==> config.mk <==
export PLATFORM = ihp-sg13g2
export DESIGN_NAME = zavala_nonce_engine
export DESIGN_NICKNAME = d
export VERILOG_FILES = /design/src/rtl/zavala_nonce_engine.sv
export SDC_FILE = /design/constraint.sdc
export NUM_CORES = 1
export LEC_CHECK = 0
export ABC_CLOCK_PERIOD_IN_PS = 5000
export BUFFER_PORTS_ARGS = -buffer_cell sg13g2_buf_2
export CAP_MARGIN = 20
export CORE_MARGIN = 18
export CORE_UTILIZATION = 55
export CTS_BUF_LIST = sg13g2_buf_4 sg13g2_buf_8
export DETAILED_ROUTE_END_ITERATION = 12
export PLACE_DENSITY = 0.76
export SYNTH_ARGS = -nofsm -noshare
export SYNTH_HDL_FRONTEND = slang
export SYNTH_SLANG_ARGS = --single-unit
==> constraint.sdc <==
create_clock -name clk -period 5 [get_ports clk]
set_clock_uncertainty 0.05 [all_clocks]
set_input_delay 0.5 -clock clk [delete_from_list [all_inputs] [get_ports clk]]
set_output_delay 0.5 -clock clk [all_outputs]
set_load 0.1 [all_outputs]
==> src/rtl/zavala_nonce_engine.sv <==
// zavala_nonce_engine: register-mapped nonce-range sweeper for NUM_CORES
// external hash cores, run in lock-step batches. It latches the lowest winning
// nonce and measures the dispatch rate over a MINER_FREQ-cycle window.
module zavala_nonce_engine #(
  parameter int unsigned NUM_CORES  = 4,
  parameter int unsigned MINER_FREQ = 10000000
) (
  input  logic                      clk,
  input  logic                      rst,
  input  logic                      read,
  input  logic                      write,
  input  logic [4:0]                op_address,
  input  logic [31:0]               writedata,
  output logic [31:0]               readdata,
  output logic                      irq,
  output logic [NUM_CORES-1:0]      core_start,
  output logic [32*NUM_CORES-1:0]   core_nonce,
  input  logic [NUM_CORES-1:0]      core_done,
  input  logic [32*NUM_CORES-1:0]   core_hash_hi
);

  localparam logic [1:0] S_IDLE     = 2'd0;
  localparam logic [1:0] S_DISPATCH = 2'd1;
  localparam logic [1:0] S_WAIT     = 2'd2;
  localparam logic [1:0] S_EVAL     = 2'd3;

  logic [1:0]           state;
  logic [31:0]          nonce_start, nonce_end, target;
  logic [31:0]          found_nonce, base, hashrate;
  logic [31:0]          win_cnt, acc;
  logic                 irq_en, busy, found, exhausted, aborted;
  logic [NUM_CORES-1:0] pend_mask, hit;

  logic                 ctrl_wr, start_req, abort_req, last_batch, any_hit;
  logic [NUM_CORES-1:0] disp_mask;
  logic [31:0]          disp_add, hit_idx;

  assign ctrl_wr   = write && (op_address == 5'd0);
  // abort takes priority over a start carried in the same write
  assign abort_req = ctrl_wr && writedata[1];
  assign start_req = ctrl_wr && writedata[0] && !writedata[1];
  assign irq       = irq_en && (found || exhausted);
  assign any_hit   = (hit != '0);
  assign last_batch = ({1'b0, base} + 33'(NUM_CORES)) > {1'b0, nonce_end};

  // Batch set, its population count and the lowest hitting core index
  always_comb begin
    disp_mask = '0;
    disp_add  = '0;
    hit_idx   = '0;
    for (int unsigned i = 0; i < NUM_CORES; i++) begin
      disp_mask[i] = ({1'b0, base} + 33'(i)) <= {1'b0, nonce_end};
    end
    if (state == S_DISPATCH && !abort_req) begin
      for (int unsigned i = 0; i < NUM_CORES; i++) begin
        disp_add = disp_add + 32'(disp_mask[i]);
      end
    end
    for (int unsigned i = 0; i < NUM_CORES; i++) begin
      if (hit[NUM_CORES-1-i]) hit_idx = 32'(NUM_CORES - 1 - i);
    end
  end

  // Programmable registers; the range/target are frozen while a search runs
  always_ff @(posedge clk) begin
    if (rst) begin
      nonce_start <= '0;
      nonce_end   <= '1;
      target      <= '0;
      irq_en      <= 1'b0;
    end else if (write) begin
      if (op_address == 5'd0) irq_en <= writedata[2];
      if (!busy) begin
        if (op_address == 5'd2) nonce_start <= writedata;
        if (op_address == 5'd3) nonce_end   <= writedata;
        if (op_address == 5'd4) target      <= writedata;
      end
    end
  end

  // Search FSM: dispatch a batch, collect core results, evaluate, repeat
  always_ff @(posedge clk) begin
    if (rst) begin
      state       <= S_IDLE;
      base        <= '0;
      found_nonce <= '0;
      busy        <= 1'b0;
      found       <= 1'b0;
      exhausted   <= 1'b0;
      aborted     <= 1'b0;
      pend_mask   <= '0;
      hit         <= '0;
      core_start  <= '0;
      core_nonce  <= '0;
    end else begin
      core_start <= '0;
      case (state)
        S_IDLE: begin
          if (start_req) begin
            state     <= S_DISPATCH;
            base      <= nonce_start;
            found     <= 1'b0;
            exhausted <= 1'b0;
            aborted   <= 1'b0;
            busy      <= 1'b1;
          end
        end
        S_DISPATCH: begin
          core_start <= disp_mask;
          for (int unsigned i = 0; i < NUM_CORES; i++) begin
            if (disp_mask[i]) core_nonce[32*i +: 32] <= base + 32'(i);
          end
          pend_mask <= disp_mask;
          hit       <= '0;
          state     <= S_WAIT;
        end
        S_WAIT: begin
          pend_mask <= pend_mask & ~core_done;
          for (int unsigned i = 0; i < NUM_CORES; i++) begin
            if (core_done[i] && pend_mask[i]) hit[i] <= (core_hash_hi[32*i +: 32] <= target);
          end
          if ((pend_mask & ~core_done) == '0) state <= S_EVAL;
        end
        default: begin
          if (any_hit) begin
            found_nonce <= base + hit_idx;
            found       <= 1'b1;
            busy        <= 1'b0;
            state       <= S_IDLE;
          end else if (last_batch) begin
            exhausted <= 1'b1;
            busy      <= 1'b0;
            state     <= S_IDLE;
          end else begin
            base  <= base + 32'(NUM_CORES);
            state <= S_DISPATCH;
          end
        end
      endcase
      // abort overrides whatever the state above decided, including a dispatch
      if (abort_req && state != S_IDLE) begin
        state      <= S_IDLE;
        busy       <= 1'b0;
        aborted    <= 1'b1;
        pend_mask  <= '0;
        core_start <= '0;
      end
    end
  end

  // Hashrate window: publish the nonce count at each wrap and restart
  always_ff @(posedge clk) begin
    if (rst) begin
      win_cnt  <= '0;
      acc      <= '0;
      hashrate <= '0;
    end else if (win_cnt == 32'(MINER_FREQ - 1)) begin
      win_cnt  <= '0;
      hashrate <= acc + disp_add;
      acc      <= '0;
    end else begin
      win_cnt <= win_cnt + 32'd1;
      acc     <= acc + disp_add;
    end
  end

  // Registered read port; holds its value between reads
  always_ff @(posedge clk) begin
    if (rst) begin
      readdata <= '0;
    end else if (read) begin
      case (op_address)
        5'd0:    readdata <= {31'b0, irq_en};
        5'd1:    readdata <= {28'b0, aborted, exhausted, found, busy};
        5'd2:    readdata <= nonce_start;
        5'd3:    readdata <= nonce_end;
        5'd4:    readdata <= target;
        5'd5:    readdata <= found_nonce;
        5'd6:    readdata <= base;
        5'd7:    readdata <= hashrate;
        5'd8:    readdata <= 32'(NUM_CORES);
        default: readdata <= '0;
      endcase
    end
  end

endmodule
==> summary.txt, run 1 <==
CTS
  • PostCTS Resize Cnt: 0
  • Postcts setup bufs: 0
  • Clk slew on worst S/H paths: 0.03 ns
  • Clk root buf: buf_8
  • CTS Buf Count: 64
  • Skew-Pair Late Insertion Delay: 0.35 ns
  • Clock sink total: 435
  • Clk buf depth: 3
  • H-tree levels: 3
  • Hold buffer count at CTS: 0
  • CTS tree: built

Yosys
  • XOR/XNOR Fraction of Synth Area: 8.06%
  • Largest family of logic cells by synthesized area: simple AND/OR/NAND/NOR gates
  • Post-synth top area cell: dfrbpq_1
  • Mux cell area share after synthesis: 0.609%
  • Post-synthesis cell type count: 38
  • Most frequent cell after synthesis: nand2_1
  • Area fraction of the dominant cell type after synthesis: 39.7%
  • Top cells by area, synth: dfrbpq_1 40%, a21oi_1 6.2%, nand2_1 6.2%
  • Total number of yosys warnings: 1
  • Post-Syn Instances: 3871
  • Most used DFF post-synth: dfrbpq_1
  • #FFs+latches synth: 435
  • Compound-Gate Fraction of Synth Area: 16.8%
  • Post-Syn Area: 0.0536 mm^2
  • Area share of and/or/nand/nor cells after synthesis: 26.6%
  • Post-synthesis area per instance: 13.9 um^2
  • Post-synthesis sequential area ratio: 39.7%
  • Synth top cells by count: 456 x nand2_1, 435 x dfrbpq_1, 390 x nor2_1

Worst setup path
  • Setup crit end kind: flip-flop
  • Worst EP required: 5.16 ns
  • Max stage delay cell, worst path: nor3_1
  • Crit path buf inv count: 2
  • Reg2Reg Depth: 16
  • Worst path arrival time: 4.45 ns
  • CP Max Fanout: 8
  • Critical path depth: 16
  • Startpoint types: flip-flop
  • Largest stage delay on the critical path: 0.59 ns
  • Cell mode on critical path: nand4_1
  • Crit path max-delay family: simple AND/OR/NAND/NOR gates
  • Critical-path cell list: nand4_1 -> nor3_1 -> nand4_1 -> nor3_1 -> nor3_2 -> nand4_1 -> nor4_2 -> a221oi_1 -> a21oi_1 -> o21ai_1 -> a21o_2 -> buf_1 -> buf_1 -> and4_1 -> xnor2_1 -> a21oi_1
  • Crit Path Class: flip-flop to flip-flop

Timing
  • Fmax: 0.233 GHz
  • Final WS setup: 0.707 ns
  • RSZ-0062 raised after global routing: no
  • Hold WS: 0.245 ns
  • Slew @ Worst Pin: 0.955 ns
  • Slew margin rel.: 61.9%
  • Max-fanout violation count: 0
  • Final Cycle Share: 85.9%
  • Minimum clock period: 4.29 ns
  • Pins over their slew limit: 0
  • Count of final setup violators: 0
  • Final Hold Vio Count: 0
  • Setup TNS: 0 ns

Cells and area
  • Antenna diodes: 0
  • Share of layout cells above drive strength 1: 9.19%
  • Final net count: 4805
  • Post-Layout Inst Area: 0.0603 mm^2
  • Fin util: 62.4%
  • FILL cells: 5339
  • Area growth from synthesis to final layout: 12.4%

Die
  • Initial Util: 55.5%
  • Die area: 0.121 mm^2
  • # rows: 82
  • Core area: 0.0967 mm^2
  • Ports: 338
  • Die Ht: 348 um
  • Die Span X: 348 um
  • Tap Count: 0

Route
  • Via/cell ratio: 6.49
  • Starting DRT DRC Count: 2755
  • DRC Markers: 0
  • Post-Route WL: 144 mm
  • Metal4 WL: 12.7 mm
  • Top layer in use: Metal5
  • Via Count: 30.1k
  • Antenna Nets Post-Route: 0
  • DR WL/cell: 31.2 um
  • DRT Pass-1 Iters: 5
  • WL Metal2: 70.9 mm
  • Metal3 Wirelength: 60.3 mm

Worst hold path
  • Hold depth: 2
  • Hold/Removal Path Class: flip-flop to flip-flop

Global route
  • Initial antenna violation count: 0
  • Number of global-route vias before repair: 28.5k
  • First-pass GRT wire length: 212 mm
  • Largest net degree at the start of global routing: 9
  • Grt ovf: 0
  • Overall routing resource usage: 15.0%

Placed design
  • Dpl ws: 0.917 ns
  • Detailed Place HPWL: 119 mm
  • GP Congestion: 0.597
  • IO Port Bufs: 337
  • Post-DP Area: 0.0587 mm^2

Power
  • Pleak: 2490 nW
  • Max IR drop VDD: 2.70 mV
  • PD cells: 116 mW/mm^2

Run
  • Max-cap violations: 0

Outcome
  • Status: completed
-- path summary, 6_finish.rpt --
path | from | end | slack (ns)
max | base[4] | hashrate[30] | 0.71
max reg2reg | base[4] | hashrate[30] | 0.71
min | core_nonce[58] | core_nonce[58] | 0.24
min reg2reg | core_nonce[58] | core_nonce[58] | 0.24
-- worst register-to-register path, stage by stage (launching register included) --
cell and delay [ns]:
dfrbpq_1 0.26, nand4_1 0.34, nor3_1 0.59, nand4_1 0.48
nor3_1 0.21, nor3_2 0.10, nand4_1 0.08, nor4_2 0.05
a221oi_1 0.22, a21oi_1 0.49, o21ai_1 0.25, a21o_2 0.24
buf_1 0.21, buf_1 0.20, and4_1 0.23, xnor2_1 0.10
a21oi_1 0.07
-- routing by layer --
layer	GRT usage [%]	up-vias
Metal2	37.8	13900
Metal1	-	14600
Metal4	1.04	59
Metal3	22.7	1568
Metal5	0.0364	-
-- report_power, final --
part	internal [mW]	switching, mW
Clock	0.972	0.898
Sequential	4.70	0.0163
Combinational	0.114	0.266
-- placed cells by master (no fill, tap or decap), types with 9 or more instances in the layout --
master | netlist | routed
buf_8 | 17 | 66
tiehi | 1 | 435
nand4_1 | 107 | 107
and3_1 | 19 | 19
or2_1 | 45 | 45
or3_1 | 9 | 9
a22oi_1 | 161 | 161
nand2b_1 | 136 | 136
dfrbpq_1 | 435 | 435
a21oi_1 | 366 | 366
a221oi_1 | 49 | 49
xnor2_1 | 168 | 168
or4_1 | 10 | 10
and4_1 | 17 | 17
buf_1 | 351 | 367
buf_2 | 53 | 337
inv_1 | 120 | 120
nor2b_1 | 95 | 95
nand3_1 | 122 | 122
nor2_1 | 390 | 390
and2_1 | 50 | 50
nor3_1 | 106 | 106
mux2_1 | 18 | 18
o21ai_1 | 246 | 246
nor4_1 | 63 | 63
nand2_1 | 456 | 456
xor2_1 | 130 | 130
nand3b_1 | 18 | 18
a21o_1 | 69 | 69
-- per-stage QoR --
stage | cells | power, mW
floorplan | 4305 | 4.99
global placement | 4566 | 5.13
detailed placement | 4566 | 5.13
CTS | 4633 | 6.95
global route | 4633 | 7.12
finish | 4633 | 6.97
-- flip-flops by register name, indices dropped and copies added (netlist names), 4 cells and up --
signal,count
acc,32
base,32
core_nonce,128
core_start,4
found_nonce,32
hashrate,32
hit,4
nonce_end,32
nonce_start,32
pend_mask,4
readdata,32
target,32
win_cnt,32
-- cell families (layout without fill, tap and decap cells) --
| group | count (synthesis) | in the layout |
|---|---|---|
| buffers and inverters | 563 | 891 |
| other | 1 | 435 |
| DFF | 435 | 435 |
| and+or+nand+nor | 1658 | 1658 |
| xor gates and xnor gates | 298 | 298 |
| AOI/OAI and AO/OA | 898 | 898 |
| muxes | 18 | 18 |
-- final cells by class --
| type | instances | area, um^2 | area share (%) |
|---|---|---|---|
| sequential | 435 | 21300 | 35.3 |
| clock inverter | 1 | 7.26 | 0.0120 |
| inverter | 120 | 653 | 1.08 |
| tie | 435 | 3160 | 5.24 |
| multi-input combinational | 2872 | 27900 | 46.3 |
| timing repair buffer | 704 | 5720 | 9.49 |
| clock buffer | 66 | 1560 | 2.58 |
(Power assumes the default switching activity.)
==> run 2, diff against run 1 <==
Settings changed: REMOVE_ABC_BUFFERS set to 1.
==> run 2 against run 1 <==
Effect of this change: routed wire length is 4.4% lower; sequential share of layout area hardly changed; clock power hardly changed; non-clock buffer count is 1 higher; cell count stayed put; die area stayed put; maximum frequency is 0.30% higher; sequential power hardly changed; critical endpoint is now hashrate[26].
==> summary.txt, run 2 (synthesis gave the netlist of run 1 again) <==
Timing
  • Final Cycle Share: 85.6% (-0.26 points)
  • Minimum clock period: 4.28 ns (-0.0129 ns)
  • Slew @ Worst Pin: 0.692 ns (-0.263 ns)
  • Pins over their slew limit: 0 (unchanged)
  • Final WS setup: 0.720 ns (+0.0129 ns)
  • RSZ-0062 raised after global routing: no
  • Slew margin rel.: 72.4% (+10 points)
  • Setup TNS: 0 ns (unchanged)
  • Fmax: 0.234 GHz (+0.30%)
  • Max-fanout violation count: 0 (unchanged)
  • Count of final setup violators: 0 (unchanged)
  • Final Hold Vio Count: 0 (unchanged)

Placed design
  • IO Port Bufs: 337 (unchanged)
  • Inst Count DP: 4567 (+0.022%)
  • GP Congestion: 0.604 (+1.1%)
  • Dpl ws: 0.856 ns (-0.0607 ns)
  • Detailed Place HPWL: 115 mm (-3.8%)
  • Post-DP Area: 0.0588 mm^2 (about the same)

Worst setup path
  • Crit path buf inv count: 5 (+3)
  • Critical-path cell list: buf_1 -> and4_1 -> buf_1 -> nand4_1 -> buf_1 -> nor4_1 -> o21ai_1 -> a221oi_1 -> nand4_1 -> nor4_2 -> a221oi_1 -> a21oi_1 -> o21ai_1 -> a21o_2 -> buf_1 -> buf_1 -> and4_1 -> xnor2_1 -> a21oi_1
  • Startpoint types: flip-flop
  • Setup crit end kind: flip-flop
  • Max stage delay cell, worst path: nand4_1
  • Crit path max-delay family: simple AND/OR/NAND/NOR gates
  • Worst path arrival time: 4.43 ns (-0.02 ns)
  • CP Max Fanout: 8 (unchanged)
  • FF-to-FF setup slack: 0.72 ns (about the same)
  • Cell mode on critical path: buf_1
  • Reg2Reg Depth: 19 (+3)
  • Worst r2r src: base[10]
  • Critical R2R Capture: hashrate[26]
  • Worst EP required: 5.15 ns (about the same)
  • Largest stage delay on the critical path: 0.51 ns (-0.08 ns)
  • Crit Path Class: flip-flop to flip-flop

Power
  • Total power: 6.94 mW (-0.46%)
  • Internal Power: 5.77 mW (-0.23%)
  • Part of the power in the clock network: 26.6% (-0.3 points)
  • Max IR drop VDD: 4.46 mV (+65%)
  • Sw power: 1.16 mW (-1.6%)
  • Pleak: 2480 nW (-0.25%)
  • PD cells: 115 mW/mm^2 (-0.45%)
  • Sw Share: 16.7% (-0.19 points)
  • Comb power frac: 5.4% (about the same)
  • Sequential Power Share: 68.0% (+0.3 points)

Cells and area
  • Most common cell after layout, fill and taps aside: nand2_1
  • Most frequent cells in the layout: 456 x nand2_1, 435 x dfrbpq_1, 435 x tiehi
  • Antenna diodes: 0 (unchanged)
  • Fin cells: 4633 (unchanged)
  • Share of layout cells above drive strength 1: 9.22% (+0.022 points)
  • Final net count: 4806 (+0.021%)
  • Area growth from synthesis to final layout: 12.4% (about the same)
  • Post-Layout Inst Area: 0.0603 mm^2 (about the same)
  • Largest Register: core_nonce
  • Max reg flops: 128 (unchanged)

Die
  • Die Span X: 348 um (unchanged)
  • Die area: 0.121 mm^2 (unchanged)
  • Initial Util: 55.5% (unchanged)
  • Core area: 0.0967 mm^2 (unchanged)
  • Tap Count: 0 (unchanged)
  • Ports: 338 (unchanged)
  • # rows: 82 (unchanged)
  • Die Ht: 348 um (unchanged)

CTS
  • Clock sink total: 435 (unchanged)
  • Skew-Pair Late Insertion Delay: 0.35 ns (about the same)
  • CTS tree: built
  • Postcts setup bufs: 0 (unchanged)
  • PostCTS Resize Cnt: 0 (unchanged)
  • Clk buf depth: 3 (unchanged)
  • Clk root buf: buf_8
  • Hold buffer count at CTS: 0 (unchanged)
  • CTS Buf Count: 64 (unchanged)
  • H-tree levels: 3 (unchanged)
  • Clk slew on worst S/H paths: 0.03 ns (about the same)

Global route
  • First-pass GRT wire length: 206 mm (-2.8%)
  • Initial antenna violation count: 0 (unchanged)
  • Grt ovf: 0 (unchanged)
  • Overall routing resource usage: 14.5% (-0.54 points)
  • Number of global-route vias before repair: 28.9k (+1.1%)
  • Largest net degree at the start of global routing: 9 (unchanged)

Outcome
  • Status: completed

Route
  • Metal4 WL: 11.1 mm (-12%)
  • Metal3 Wirelength: 63.7 mm (+5.5%)
  • Via/cell ratio: 6.32 (-2.6%)
  • Starting DRT DRC Count: 2346 (-15%)
  • Via Count: 29.3k (-2.6%)
  • DRC Markers: 0 (unchanged)
  • WL Metal2: 62.6 mm (-12%)
  • Antenna Nets Post-Route: 0 (unchanged)
  • DRT Pass-1 Iters: 5 (unchanged)
  • DR WL/cell: 29.8 um (-4.4%)
  • Post-Route WL: 138 mm (-4.4%)

Run
  • Max-cap violations: 0 (unchanged)

Worst hold path
  • Hold path start: core_nonce[27]
  • Hold/Removal Path Class: flip-flop to flip-flop
  • Hold depth: 2 (unchanged)
  • Hold EP: core_nonce[27]
## run 2: cell types whose count changed in the layout (fill, tap and decap cells not counted)
cell   change
buf_1      -1
buf_2      +1
inv_4      +1
buf_8      -1
buf_4      +1
inv_2      -1
## run 2: final cells by class
class | instances | area (um^2)
inverters | 120 | 653
flip-flops and latches | 435 | 21300
multi-input cells | 2872 | 27900
clock inverters | 1 | 10.9
repair buffers | 705 | 5740
clock buffers | 65 | 1530
fillers | 5331 | 36400
tie cells | 435 | 3160
## run 2: worst max path at each step
| stage | from | to | slack, ns | cells past startpoint |
|---|---|---|---|---|
| 6_report | base[10] | hashrate[26] | 0.72 | 19 |
| 5_1_grt | base[10] | hashrate[28] | 0.48 | 17 |
| 2_1_floorplan | base[2] | core_nonce[79] | 0.02 | 13 |
| 4_1_cts | base[10] | hashrate[28] | 0.82 | 17 |
| 3_5_place_dp | base[10] | hashrate[28] | 0.86 | 17 |
| 3_3_place_gp | base[10] | hashrate[28] | 0.99 | 17 |
## run 2: layer usage
metal | global-route usage [%] | part of all wire [%]
Metal5 | 0.115 | 0.46
Metal3 | 23.9 | 46
Metal4 | 1.40 | 8.1
Metal2 | 33.5 | 45
## run 2: power by group through the flow
stage	clock network, mW	registers (mW)	logic [mW]
floorplan	0	4.82	0.143
global placement	0	4.77	0.363
detailed placement	0	4.77	0.366
CTS	1.84	4.72	0.367
global route	1.97	4.72	0.412
finish	1.84	4.72	0.377
## run 2: metrics by stage
step,hold slack [ns],utilization (%)
after floorplan,0.217,-
after global placement,0.236,60.8
after detailed placement,0.236,60.8
after CTS,0.229,62.4
after global routing,0.215,62.4
final,0.246,62.4
## run 2: worst register-to-register path, stage by stage, from the launching register on
cell and delay (ns):
dfrbpq_1 0.25, buf_1 0.24, and4_1 0.27, buf_1 0.17, nand4_1 0.51, buf_1 0.23
nor4_1 0.18, o21ai_1 0.10, a221oi_1 0.17, nand4_1 0.21, nor4_2 0.15, a221oi_1 0.16
a21oi_1 0.39, o21ai_1 0.18, a21o_2 0.21, buf_1 0.15, buf_1 0.18, and4_1 0.15
xnor2_1 0.10, a21oi_1 0.09
==> run 3, diff against run 2 <==
Settings changed: PLACE_DENSITY 0.76 to 0.77, SLEW_MARGIN set to 5.
==> run 3 against run 2 <==
Effect of this change: sequential share of layout area about the same; die area unchanged; count of clock-buffer cells in the layout increased by 1; routed wire length grew 0.26%.
==> summary.txt, run 3 (synthesis gave the netlist of run 1 again) <==
Outcome
  • Status: completed

Timing
  • Final Hold Vio Count: 0 (unchanged)
  • Pins over their slew limit: 0 (unchanged)
  • Fmax: 0.252 GHz (+7.9%)
  • Setup TNS: 0 ns (unchanged)
  • Max-fanout violation count: 0 (unchanged)
  • Count of final setup violators: 0 (unchanged)
  • Minimum clock period: 3.97 ns (-0.314 ns)
  • Final Cycle Share: 79.3% (-6.3 points)
  • Hold WS: 0.244 ns (-0.00107 ns)
  • Slew margin rel.: 52.8% (-20 points)
  • Slew @ Worst Pin: 1.18 ns (+0.492 ns)
  • RSZ-0062 raised after global routing: no

Worst setup path
  • Crit Path Class: flip-flop to flip-flop
  • Worst EP required: 5.17 ns (+0.02 ns)
  • Crit path max-delay family: simple AND/OR/NAND/NOR gates
  • Max stage delay cell, worst path: nor3_1
  • Worst path arrival time: 4.13 ns (-0.30 ns)
  • Setup crit end kind: flip-flop
  • Crit path buf inv count: 3 (-2)
  • Largest stage delay on the critical path: 0.54 ns (+0.03 ns)
  • CP Max Fanout: 8 (unchanged)
  • Startpoint types: flip-flop
  • Critical-path cell list: nand4_1 -> nor3_1 -> buf_1 -> nand4_1 -> nor2_1 -> xnor2_1 -> nand2_1 -> a21o_1 -> nor4_1 -> nand3_1 -> o21ai_1 -> nand2_1 -> buf_2 -> buf_1 -> mux2_1 -> and2_1

Cells and area
  • Final net count: 4804 (-0.042%)
  • Antenna diodes: 0 (unchanged)
  • Most common cell after layout, fill and taps aside: nand2_1
  • Max reg flops: 128 (unchanged)
  • Share of layout cells above drive strength 1: 9.19% (-0.022 points)
  • Most frequent cells in the layout: 456 x nand2_1, 435 x dfrbpq_1, 435 x tiehi
  • Area growth from synthesis to final layout: 12.4% (about the same)
  • Largest Register: core_nonce

Global route
  • Largest net degree at the start of global routing: 9 (unchanged)
  • Initial antenna violation count: 0 (unchanged)
  • First-pass GRT wire length: 207 mm (+0.33%)
  • Grt ovf: 0 (unchanged)
  • Number of global-route vias before repair: 28.9k (+0.25%)
  • Overall routing resource usage: 14.5% (+0.017 points)

Placed design
  • Detailed Place HPWL: 115 mm (+0.52%)
  • IO Port Bufs: 337 (unchanged)
  • GP Congestion: 0.609 (+0.85%)

CTS
  • CTS tree: built
  • PostCTS Resize Cnt: 0 (unchanged)
  • CTS Buf Count: 64 (unchanged)
  • Clk root buf: buf_8
  • Clk buf depth: 3 (unchanged)
  • Hold buffer count at CTS: 0 (unchanged)
  • Clk slew on worst S/H paths: 0.03 ns (about the same)
  • Clock sink total: 435 (unchanged)
  • H-tree levels: 3 (unchanged)
  • Postcts setup bufs: 0 (unchanged)
  • Skew-Pair Late Insertion Delay: 0.34 ns (about the same)

Run
  • Max-cap violations: 0 (unchanged)

Die
  • Tap Count: 0 (unchanged)
  • Die area: 0.121 mm^2 (unchanged)
  • Ports: 338 (unchanged)
  • Initial Util: 55.5% (unchanged)
  • Die Span X: 348 um (unchanged)
  • # rows: 82 (unchanged)
  • Core area: 0.0967 mm^2 (unchanged)
  • Die Ht: 348 um (unchanged)

Route
  • DRT Pass-1 Iters: 6 (+1)
  • Via Count: 29.5k (+0.77%)
  • Antenna Nets Post-Route: 0 (unchanged)
  • Starting DRT DRC Count: 2302 (-1.9%)
  • Via/cell ratio: 6.37 (+0.77%)
  • DR WL/cell: 29.9 um (+0.26%)
  • Post-Route WL: 138 mm (+0.26%)
  • DRC Markers: 0 (unchanged)

Power
  • Max IR drop VDD: 3.48 mV (-22%)
  • PD cells: 115 mW/mm^2 (+0.20%)
  • Pleak: 2490 nW (+0.36%)

Worst hold path
  • Hold/Removal Path Class: flip-flop to flip-flop
## run 3: changes by cell type in the layout (fill, tap and decap cells not counted)
cell,previous run,this run
inv_1,120,122
buf_1,366,365
buf_4,1,0
buf_8,65,66
inv_4,1,0
## run 3: cell type report
| class | instances | area, um^2 |
|---|---|---|
| fillers | 5293 | 36400 |
| multi-input cells | 2872 | 27900 |
| flip-flops and latches | 435 | 21300 |
| repair buffers | 703 | 5720 |
| tie cells | 435 | 3160 |
| clock buffers | 66 | 1560 |
| inverters | 120 | 653 |
| clock inverters | 2 | 10.9 |
## run 3: worst min-delay path, stage by stage (launching register included)
cell and delay [ns]:
dfrbpq_1 0.18, a21oi_1 0.05, nor3_1 0.04
## run 3: layer usage
| metal | wire length [um] | up-vias | global-route usage, % |
|---|---|---|---|
| Metal5 | 263 | - | 0 |
| Metal4 | 11200 | 39 | 1.28 |
| Metal3 | 64200 | 1390 | 24.2 |
| Metal2 | 62700 | 13500 | 33.4 |
| Metal1 | - | 14500 | - |
## run 3: final timing paths
check / startpoint / end / slack [ns] / cells after the start
min: core_nonce[87] / core_nonce[87] / 0.24 / 2
max reg2reg: base[9] / core_nonce[65] / 1.03 / 16
min reg2reg: core_nonce[87] / core_nonce[87] / 0.24 / 2
max: base[9] / core_nonce[65] / 1.03 / 16
## run 3: power by group
part | switching (mW) | internal (mW) | total, mW
Combinational | 0.262 | 0.114 | 0.377
Sequential | 0.0167 | 4.70 | 4.72
Clock | 0.883 | 0.972 | 1.86
Total | 1.16 | 5.79 | 6.95
## run 3: stage by stage
step,power (mW),utilization (%),setup WS (ns),std cells,cell area (um^2)
after floorplan,4.96,-,0.0184,3862,53000
after global placement,5.13,60.7,1.28,4565,58700
after detailed placement,5.13,60.7,1.16,4565,58700
after CTS,6.94,62.4,1.15,4633,60300
after global routing,7.10,62.4,0.759,4633,60300
final,6.95,62.4,1.03,4633,60300
